==> src/rtl/regfile_writeback_queue_if.sv <==
// Enqueue-side handshake bundle for regfile_writeback_queue: one ALU and
// one memory write-request channel, each valid/ready with {dr, data}.
interface regfile_writeback_queue_if #(
  parameter int DW = 8,
  parameter int AW = 3
);

  logic          A_VALID;
  logic          A_READY;
  logic [AW-1:0] A_DR;
  logic [DW-1:0] A_DATA;

  logic          M_VALID;
  logic          M_READY;
  logic [AW-1:0] M_DR;
  logic [DW-1:0] M_DATA;

  // Request producers (ALU and memory result paths).
  modport master (
    output A_VALID, A_DR, A_DATA,
    output M_VALID, M_DR, M_DATA,
    input  A_READY, M_READY
  );

  // The write-back queue.
  modport slave (
    input  A_VALID, A_DR, A_DATA,
    input  M_VALID, M_DR, M_DATA,
    output A_READY, M_READY
  );

endinterface

==> src/rtl/regfile_writeback_queue.sv <==
// Write-side front end of the register file: buffers ALU/memory write
// requests in an in-order circular FIFO, retires one per cycle onto
// LD/DR/D_OUT, and reports the youngest pending write for SA/SB.
module regfile_writeback_queue #(
  parameter int DW    = 8,
  parameter int AW    = 3,
  parameter int DEPTH = 4   // power of two, >= 2
) (
  input  logic                       CLK,
  input  logic                       RESET,
  regfile_writeback_queue_if.slave   enq,
  input  logic                       WB_STALL,
  output logic                       LD,
  output logic [AW-1:0]              DR,
  output logic [DW-1:0]              D_OUT,
  input  logic [AW-1:0]              SA,
  input  logic [AW-1:0]              SB,
  output logic                       PEND_A,
  output logic                       PEND_B,
  output logic [DW-1:0]              FWD_A,
  output logic [DW-1:0]              FWD_B,
  output logic [AW:0]                COUNT,
  output logic                       FULL,
  output logic                       EMPTY
);

  localparam int PW = $clog2(DEPTH);
  localparam int CW = AW + 1;
  localparam logic [CW-1:0] DEPTH_C = CW'(DEPTH);

  logic [AW-1:0] mem_dr   [DEPTH];
  logic [DW-1:0] mem_data [DEPTH];

  logic [PW-1:0] wr_ptr;
  logic [PW-1:0] rd_ptr;
  logic [CW-1:0] count_q;

  logic          full;
  logic          empty;
  logic          a_fire;
  logic          m_fire;
  logic          enq_fire;
  logic          deq_fire;
  logic [AW-1:0] enq_dr;
  logic [DW-1:0] enq_data;

  // Occupancy is tracked by the counter alone; pointers never get compared.
  assign full  = (count_q == DEPTH_C);
  assign empty = (count_q == '0);
  assign COUNT = count_q;
  assign FULL  = full;
  assign EMPTY = empty;

  // Readiness depends only on the current count, so a full queue refuses
  // a request even in a cycle where it also drains. ALU has fixed priority.
  assign enq.A_READY = !full;
  assign enq.M_READY = !full && !enq.A_VALID;

  assign a_fire   = enq.A_VALID && enq.A_READY;
  assign m_fire   = enq.M_VALID && enq.M_READY;
  assign enq_fire = a_fire || m_fire;
  assign enq_dr   = a_fire ? enq.A_DR   : enq.M_DR;
  assign enq_data = a_fire ? enq.A_DATA : enq.M_DATA;

  // Head entry drives the register-file write port; zeroed when empty.
  assign LD       = !empty && !WB_STALL;
  assign deq_fire = LD;
  assign DR       = empty ? '0 : mem_dr[rd_ptr];
  assign D_OUT    = empty ? '0 : mem_data[rd_ptr];

  // Pointer and occupancy bookkeeping; RESET wins over enqueue and drain.
  // NOTE: state registers use non-blocking assignments so every flop samples
  // pre-edge values regardless of process ordering.
  always_ff @(posedge CLK) begin
    if (RESET) begin
      wr_ptr  <= '0;
      rd_ptr  <= '0;
      count_q <= '0;
    end else begin
      if (enq_fire) wr_ptr <= wr_ptr + PW'(1);
      if (deq_fire) rd_ptr <= rd_ptr + PW'(1);
      case ({enq_fire, deq_fire})
        2'b10:   count_q <= count_q + CW'(1);
        2'b01:   count_q <= count_q - CW'(1);
        default: count_q <= count_q;
      endcase
    end
  end

  // Entry storage written at the write pointer on an accepted request.
  // NOTE: the storage array is deliberately not reset; COUNT alone decides
  // which entries are valid, so stale contents are never observed.
  always_ff @(posedge CLK) begin
    if (enq_fire && !RESET) begin
      mem_dr[wr_ptr]   <= enq_dr;
      mem_data[wr_ptr] <= enq_data;
    end
  end

  // Pending/forward scan, oldest to youngest so the youngest match wins.
  // NOTE: every output of this block gets a default first, otherwise paths
  // that skip an assignment would infer latches.
  always_comb begin
    logic [PW-1:0] slot;
    PEND_A = 1'b0;
    PEND_B = 1'b0;
    FWD_A  = '0;
    FWD_B  = '0;
    slot   = rd_ptr;
    for (int i = 0; i < DEPTH; i++) begin
      slot = rd_ptr + PW'(i);
      if (CW'(i) < count_q) begin
        if (mem_dr[slot] == SA) begin
          PEND_A = 1'b1;
          FWD_A  = mem_data[slot];
        end
        if (mem_dr[slot] == SB) begin
          PEND_B = 1'b1;
          FWD_B  = mem_data[slot];
        end
      end
    end
  end

endmodule

==> src/flat_wrapper.sv <==
// flat-port wrapper written by rule: the top's interface ports become plain ports
module regfile_writeback_queue_flat 
#(
  parameter int DW    = 8,
  parameter int AW    = 3,
  parameter int DEPTH = 4                        
)
  (CLK, RESET, WB_STALL, LD, DR, D_OUT, SA, SB, PEND_A, PEND_B, FWD_A, FWD_B, COUNT, FULL, EMPTY, enq_A_VALID, enq_A_DR, enq_A_DATA, enq_M_VALID, enq_M_DR, enq_M_DATA, enq_A_READY, enq_M_READY);
  regfile_writeback_queue_if #(.DW(DW), .AW(AW)) enq_i ();
  input  logic CLK;
  input  logic RESET;
  input  logic WB_STALL;
  output logic LD;
  output logic [AW-1:0] DR;
  output logic [DW-1:0] D_OUT;
  input  logic [AW-1:0] SA;
  input  logic [AW-1:0] SB;
  output logic PEND_A;
  output logic PEND_B;
  output logic [DW-1:0] FWD_A;
  output logic [DW-1:0] FWD_B;
  output logic [AW:0] COUNT;
  output logic FULL;
  output logic EMPTY;
  input wire logic [$bits(enq_i.A_VALID)-1:0] enq_A_VALID;
  input wire logic [$bits(enq_i.A_DR)-1:0] enq_A_DR;
  input wire logic [$bits(enq_i.A_DATA)-1:0] enq_A_DATA;
  input wire logic [$bits(enq_i.M_VALID)-1:0] enq_M_VALID;
  input wire logic [$bits(enq_i.M_DR)-1:0] enq_M_DR;
  input wire logic [$bits(enq_i.M_DATA)-1:0] enq_M_DATA;
  output wire logic [$bits(enq_i.A_READY)-1:0] enq_A_READY;
  output wire logic [$bits(enq_i.M_READY)-1:0] enq_M_READY;
  assign enq_i.A_VALID = enq_A_VALID;
  assign enq_i.A_DR = enq_A_DR;
  assign enq_i.A_DATA = enq_A_DATA;
  assign enq_i.M_VALID = enq_M_VALID;
  assign enq_i.M_DR = enq_M_DR;
  assign enq_i.M_DATA = enq_M_DATA;
  assign enq_A_READY = enq_i.A_READY;
  assign enq_M_READY = enq_i.M_READY;
  regfile_writeback_queue #(.DW(DW), .AW(AW), .DEPTH(DEPTH)) u_core (.CLK(CLK), .RESET(RESET), .enq(enq_i), .WB_STALL(WB_STALL), .LD(LD), .DR(DR), .D_OUT(D_OUT), .SA(SA), .SB(SB), .PEND_A(PEND_A), .PEND_B(PEND_B), .FWD_A(FWD_A), .FWD_B(FWD_B), .COUNT(COUNT), .FULL(FULL), .EMPTY(EMPTY));
endmodule
==> config.mk <==
export PLATFORM = ihp-sg13g2
export DESIGN_NAME = regfile_writeback_queue_flat
export DESIGN_NICKNAME = d
export VERILOG_FILES = /design/src/rtl/regfile_writeback_queue_if.sv /design/src/rtl/regfile_writeback_queue.sv /design/src/flat_wrapper.sv
export SDC_FILE = /design/constraint.sdc
export NUM_CORES = 1
export LEC_CHECK = 0
export BUFFER_PORTS_ARGS = -buffer_cell sg13g2_buf_2
export CAP_MARGIN = 10
export CELL_PAD_IN_SITES_DETAIL_PLACEMENT = 0
export CELL_PAD_IN_SITES_GLOBAL_PLACEMENT = 1
export CORE_MARGIN = 18
export CORE_UTILIZATION = 50
export CTS_CLUSTER_DIAMETER = 150
export DETAILED_ROUTE_END_ITERATION = 10
export GPL_TIMING_DRIVEN = 0
export PLACE_DENSITY = 0.85
export SYNTH_ARGS = -nofsm -noshare
export SYNTH_HDL_FRONTEND = slang
export SYNTH_SLANG_ARGS = --single-unit
export TNS_END_PERCENT = 50
==> constraint.sdc <==
create_clock -name CLK -period 3.15 [get_ports CLK]
set_clock_uncertainty 0.15 [all_clocks]
set_input_delay 0.1575 -clock CLK [delete_from_list [all_inputs] [get_ports CLK]]
set_output_delay 0.1575 -clock CLK [all_outputs]
set_load 0.005 [all_outputs]
==> flow_metrics.env, run 1 <==
export IMPL_crit_start="u_core.rd_ptr[0]"
export IMPL_synth_cells=388
export IMPL_cts_repair_resized=0
export IMPL_hold_path_startpoint="WB_STALL"
export IMPL_drive_gt1_frac=0.191
export IMPL_dpl_cell_count=538
export IMPL_rows=32
export IMPL_critical_path_slowest_cell="buf_1"
export IMPL_design_area_um2=9230
export IMPL_cp_start_kind="flop"
export IMPL_cts_inserted_buffers=9
export IMPL_final_setup_viol_count=0
export IMPL_ys_ff_latch=54
export IMPL_drv_fanout=0
export IMPL_maxCapViolCount=0
export IMPL_path_class="reg2out"
export IMPL_synth_area_um2=7860
export IMPL_dp_slack_ns=0.594
export IMPL_p_leak_nw=420
export IMPL_placed_area_um2=9070
export IMPL_grt_max_degree=9
export IMPL_core_um2=15100
export IMPL_die_h_um=161
export IMPL_slowest_delay_ns=0.33
export IMPL_end_kind="primary output"
export IMPL_drt_iter0_markers=239
export IMPL_setup_ws_ns=0.295
export IMPL_outcome="completed"
export IMPL_cp_max_fo=8
export IMPL_grt_first_pass_wirelength_um=28500
export IMPL_r2r_start="u_core.rd_ptr[0]"
export IMPL_tns_ns=0
export IMPL_tap_cells=0
export IMPL_place_port_buffers=69
export IMPL_synth_cell_types=33
export IMPL_cp_top_family="buffers and inverters"
export IMPL_peakVddDrop_mv=9.35
export IMPL_min_period_ns=2.86
export IMPL_fin_crit_sh=0.906
export IMPL_syn_avg_cell_area_um2=20.2
export IMPL_dr_pass1_iters=4
export IMPL_cts_root_buf="buf_4"
export IMPL_max_slew_margin=0.822
export IMPL_num_io_pins=71
export IMPL_htreeDepth=3
export IMPL_grt_overflow_total=0
export IMPL_cts_setup_buffers=0
export IMPL_clk_latency_ns=0.24
export IMPL_arrival_ns=2.55
export IMPL_fin_nets=583
export IMPL_finalMaxSlewViolations=0
export IMPL_fmax_mhz=350
export IMPL_die_x_um=161
export IMPL_cts_sinks=54
export IMPL_cp_num_buf_inv=8
export IMPL_cpMostUsedCell="buf_1"
export IMPL_cts_tree="done"
export IMPL_antenna_left=0
export IMPL_area_delta_synth_final_pct=17.5
export IMPL_crit_chain="buf_8 > buf_2 > buf_1 > buf_4 > buf_1 > buf_4 > buf_1 > mux4_1 > o21ai_1 > o21ai_1 > buf_2"
export IMPL_yosysSeqAreaShare=0.337
export IMPL_fin_hold_ws_ns=0.0657
export IMPL_route_detailed_drc=0
export IMPL_wl_per_cell_um=34.4
export IMPL_powerDensity_nw_per_um2=393
export IMPL_vias=3778
export IMPL_cts_hold_buf=1
export IMPL_dieArea_um2=26000
export IMPL_finalWirelength_um=18900
export IMPL_n_antenna_cell=0
export IMPL_stdcell_count=550
export IMPL_worst_pin_slew_ns=0.447
export IMPL_grtUsageTotal=0.0987
export IMPL_hpwl_um=14600
export IMPL_clk_pin_slew_ns=0.05
export IMPL_rsz0062_at_grt="false"
export IMPL_antenna_found_initial=0
export IMPL_synth_flop_cell="dfrbpq_1"
export IMPL_crit_required_ns=2.84
export IMPL_initial_core_util=0.520
export IMPL_min_path_type="in2reg"
export IMPL_finalHoldViolations=0
export IMPL_final_common_cell="buf_2"
export IMPL_vias_per_cell=6.87
export IMPL_yosysWarningCount=1
export IMPL_gp_congestion=0.506
export IMPL_final_cell_mix="buf_2, mux2_1, dfrbpq_1, tiehi, mux4_1"
export IMPL_n_fill_cell=783
export IMPL_cts_max_path_buffers=2
export IMPL_grt_pass1_vias=3851
worst register-to-register path, delay by kind of cell (launching register included):
family	cells	stage delay [ns]
buffers and inverters	6	1.28
flip-flops	1	0.20
AND/OR/NAND/NOR	2	0.13
XOR/XNOR	1	0.10
where the power goes:
group          internal [mW]  switching, mW  total, mW
sequential              1.33          0.236       1.57
clock                  0.108          0.159      0.267
combinational          0.964          0.823       1.79
total                   2.40           1.22       3.62
synth_stat cells, drive strengths merged, types with 3 or more instances:
cell type	n	area, um2
nand4	7	76.2
or4	5	74.4
a21oi	4	36.3
nor3	3	41.7
nor4	17	185
and4	5	72.6
and2	11	99.8
nand3b	4	50.8
nand3	4	36.3
nor2	11	79.8
nand2	28	203
buf	34	435
xnor2	17	247
dfrbpq	54	2650
inv	13	70.8
o21ai	32	290
mux4	44	1680
a221oi	16	232
xor2	13	189
mux2	55	998
logic make-up after synthesis:
kind of cell,count (synthesis),synth area share
AOI/OAI and AO/OA,54,0.0744
xor gates and xnor gates,30,0.0554
buffers and inverters,47,0.0644
DFF,54,0.337
muxes,99,0.340
other,1,0.000924
and+or+nand+nor,103,0.128
layer usage:
| metal | wire, um | vias to the layer above | GRT usage |
|---|---|---|---|
| Metal1 | - | 1848 | - |
| Metal2 | 9840 | 1775 | 0.260 |
| Metal3 | 7780 | 150 | 0.140 |
| Metal4 | 1250 | 5 | 0.0105 |
| Metal5 | 54 | - | 0 |
worst paths after layout:
kind | depth (start not counted) | to | slack [ns]
worst max-delay path | 11 | FWD_B[6] | 0.29
worst min register to register | 1 | u_core.mem_data[2][2] | 0.21
worst min-delay path | 4 | u_core.COUNT[3] | 0.07
worst max register to register | 9 | flop | 1.14
layout make-up:
type | count | area (um2) | share of cell area
buffer | 34 | 435 | 0.0472
clock buffer | 9 | 131 | 0.0142
clock inverter | 2 | 10.9 | 0.00118
inverter | 13 | 70.8 | 0.00767
multi-input combinational | 286 | 4700 | 0.509
sequential | 54 | 2650 | 0.287
tie | 54 | 392 | 0.0425
timing repair buffer | 98 | 846 | 0.0916
per-stage QoR:
stage / util / power (mW)
6_report: 0.611 / 3.62
5_1_grt: 0.611 / 3.82
4_1_cts: 0.611 / 3.61
3_5_place_dp: 0.601 / 3.34
3_3_place_gp: 0.587 / 3.23
2_1_floorplan: - / 2.78
flip-flops by register name (all words and copies together) (netlist names), named ones only:
signal / count
u_core.rd_ptr: 2
u_core.mem_data: 32
u_core.mem_dr: 12
u_core.wr_ptr: 2
u_core.COUNT: 4
Note: power is estimated with default switching activity, not from simulation.
==> run 2: changes to the inputs <==
- HOLD_SLACK_MARGIN: not set -> 0.08
==> run 2 against run 1 <==
Design area increased by 0.35%. Die area did not move. First-iteration DRC count increased by 7.9%. Utilization up 0.22 points. Largest cell class unchanged. Highest routed layer unchanged.
==> flow_metrics.env, run 2 (synthesis results as in run 1) <==
export IMPL_cp_max_fo=8
export IMPL_die_x_um=161
export IMPL_rsz0062_at_grt="false"
export IMPL_arrival_ns=2.54
export IMPL_cts_max_path_buffers=2
export IMPL_largest_register_ffs=32
export IMPL_tap_cells=0
export IMPL_n_antenna_cell=0
export IMPL_crit_required_ns=2.84
export IMPL_tns_ns=0
export IMPL_grt_first_pass_wirelength_um=28500
export IMPL_max_slew_margin=0.822
export IMPL_r2r_slack_ns=1.15
export IMPL_finalMaxSlewViolations=0
export IMPL_initial_core_util=0.520
export IMPL_fin_hold_ws_ns=0.101
export IMPL_reg2reg_depth=9
export IMPL_rows=32
export IMPL_drive_gt1_frac=0.190
export IMPL_cts_inserted_buffers=9
export IMPL_wl_per_cell_um=34.2
export IMPL_crit_chain="buf_8 > buf_2 > buf_1 > buf_4 > buf_1 > buf_4 > buf_1 > mux4_1 > o21ai_1 > o21ai_1 > buf_2"
export IMPL_outcome="completed"
export IMPL_core_um2=15100
export IMPL_cts_root_buf="buf_4"
export IMPL_antenna_left=0
export IMPL_dieArea_um2=26000
export IMPL_clk_pin_slew_ns=0.05
export IMPL_fmax_mhz=351
export IMPL_cts_tree="done"
export IMPL_cpMostUsedCell="buf_1"
export IMPL_die_h_um=161
export IMPL_worst_pin_slew_ns=0.446
export IMPL_finalHoldViolations=0
export IMPL_htreeDepth=3
export IMPL_dr_pass1_iters=4
export IMPL_grt_max_degree=9
export IMPL_p_leak_nw=420
export IMPL_min_period_ns=2.85
export IMPL_r2r_start="u_core.rd_ptr[0]"
export IMPL_finalWirelength_um=18900
export IMPL_area_delta_synth_final_pct=17.9
export IMPL_final_common_cell="buf_2"
export IMPL_powerDensity_nw_per_um2=391
export IMPL_hold_path_startpoint="enq_M_DATA[2]"
export IMPL_holdPathStages=3
export IMPL_end_kind="primary output"
export IMPL_path_class="reg2out"
export IMPL_vias_per_cell=6.86
export IMPL_peakVddDrop_mv=9.35
export IMPL_min_path_type="in2reg"
export IMPL_num_io_pins=71
export IMPL_cts_repair_resized=0
export IMPL_grt_overflow_total=0
export IMPL_fin_nets=585
export IMPL_maxCapViolCount=0
export IMPL_critical_path_slowest_cell="buf_1"
export IMPL_drv_fanout=0
export IMPL_place_port_buffers=69
export IMPL_grt_pass1_vias=3852
export IMPL_hold_end="u_core.mem_data[2][2]"
export IMPL_hpwl_um=14600
export IMPL_n_fill_cell=779
export IMPL_drt_iter0_markers=258
export IMPL_vias=3788
export IMPL_slowest_delay_ns=0.33
export IMPL_cp_start_kind="flop"
export IMPL_gp_congestion=0.506
export IMPL_cts_sinks=54
export IMPL_fin_crit_sh=0.905
export IMPL_regMostFlops="u_core.mem_data"
export IMPL_route_detailed_drc=0
export IMPL_final_cell_mix="buf_2, mux2_1, dfrbpq_1, tiehi, mux4_1"
export IMPL_grtUsageTotal=0.0987
export IMPL_r2r_end="u_core.rd_ptr[1]"
export IMPL_final_setup_viol_count=0
export IMPL_antenna_found_initial=0
export IMPL_clk_latency_ns=0.24
-- run 2: cell count changes in the layout (fill, tap and decap cells not counted), sizes merged --
cell	delta
dlygate4sd3	+2
-- run 2: layer usage --
layer | up-vias | wire (um) | GRT usage
Metal5 | - | 31 | 0
Metal4 | 3 | 1220 | 0.0105
Metal3 | 157 | 7800 | 0.140
Metal2 | 1777 | 9830 | 0.260
Metal1 | 1851 | - | -
-- run 2: repair_timing --
action | 4_1_cts | 5_1_grt
setup buffers | 0 | 0
endpoints found under the hold margin | 3 | 0
hold buffers | 3 | 0
-- run 2: worst max-delay path by stage --
stage	cells after the start	from	to	slack, ns
floorplan	7	u_core.rd_ptr[0]	FWD_B[0]	1.67
global placement	7	flop	FWD_B[6]	1.33
detailed placement	11	u_core.rd_ptr[0]	FWD_B[6]	0.59
CTS	11	u_core.rd_ptr[0]	FWD_B[6]	0.32
global route	11	u_core.rd_ptr[0]	FWD_A[6]	0.17
finish	11	u_core.rd_ptr[0]	FWD_B[6]	0.30
-- run 2: where the power goes --
group / switching [mW] / internal [mW]
combinational: 0.821 / 0.966
sequential: 0.235 / 1.33
clock: 0.157 / 0.108
total: 1.21 / 2.41
-- run 2: final cells by class --
| cell class | count | area [um2] | share of cell area |
|---|---|---|---|
| clock inverter | 2 | 10.9 | 0.00118 |
| timing repair buffer | 100 | 878 | 0.0948 |
| inverter | 13 | 70.8 | 0.00764 |
| multi-input combinational | 286 | 4700 | 0.507 |
| tie | 54 | 392 | 0.0423 |
| clock buffer | 9 | 131 | 0.0141 |
| sequential | 54 | 2650 | 0.286 |
| buffer | 34 | 435 | 0.0470 |
-- run 2: stage by stage --
step | instance area, um2 | power [mW] | utilization | worst slack (ns) | std cells
final | 9260 | 3.62 | 0.613 | 0.298 | 552
after global routing | 9260 | 3.83 | 0.613 | 0.167 | 552
after CTS | 9260 | 3.61 | 0.613 | 0.315 | 552
after detailed placement | 9070 | 3.34 | 0.601 | 0.594 | 538
after global placement | 8870 | 3.23 | 0.587 | 1.33 | 510
after floorplan | 8240 | 2.78 | - | 1.67 | 441
-- run 2: critical path: cells and delay by family, from the launching register on --
| kind | cells | cell delay [ns] |
|---|---|---|
| multiplexers | 1 | 0.22 |
| buffers and inverters | 8 | 1.66 |
| AO/OA/AOI/OAI | 2 | 0.22 |
| flip-flops | 1 | 0.20 |
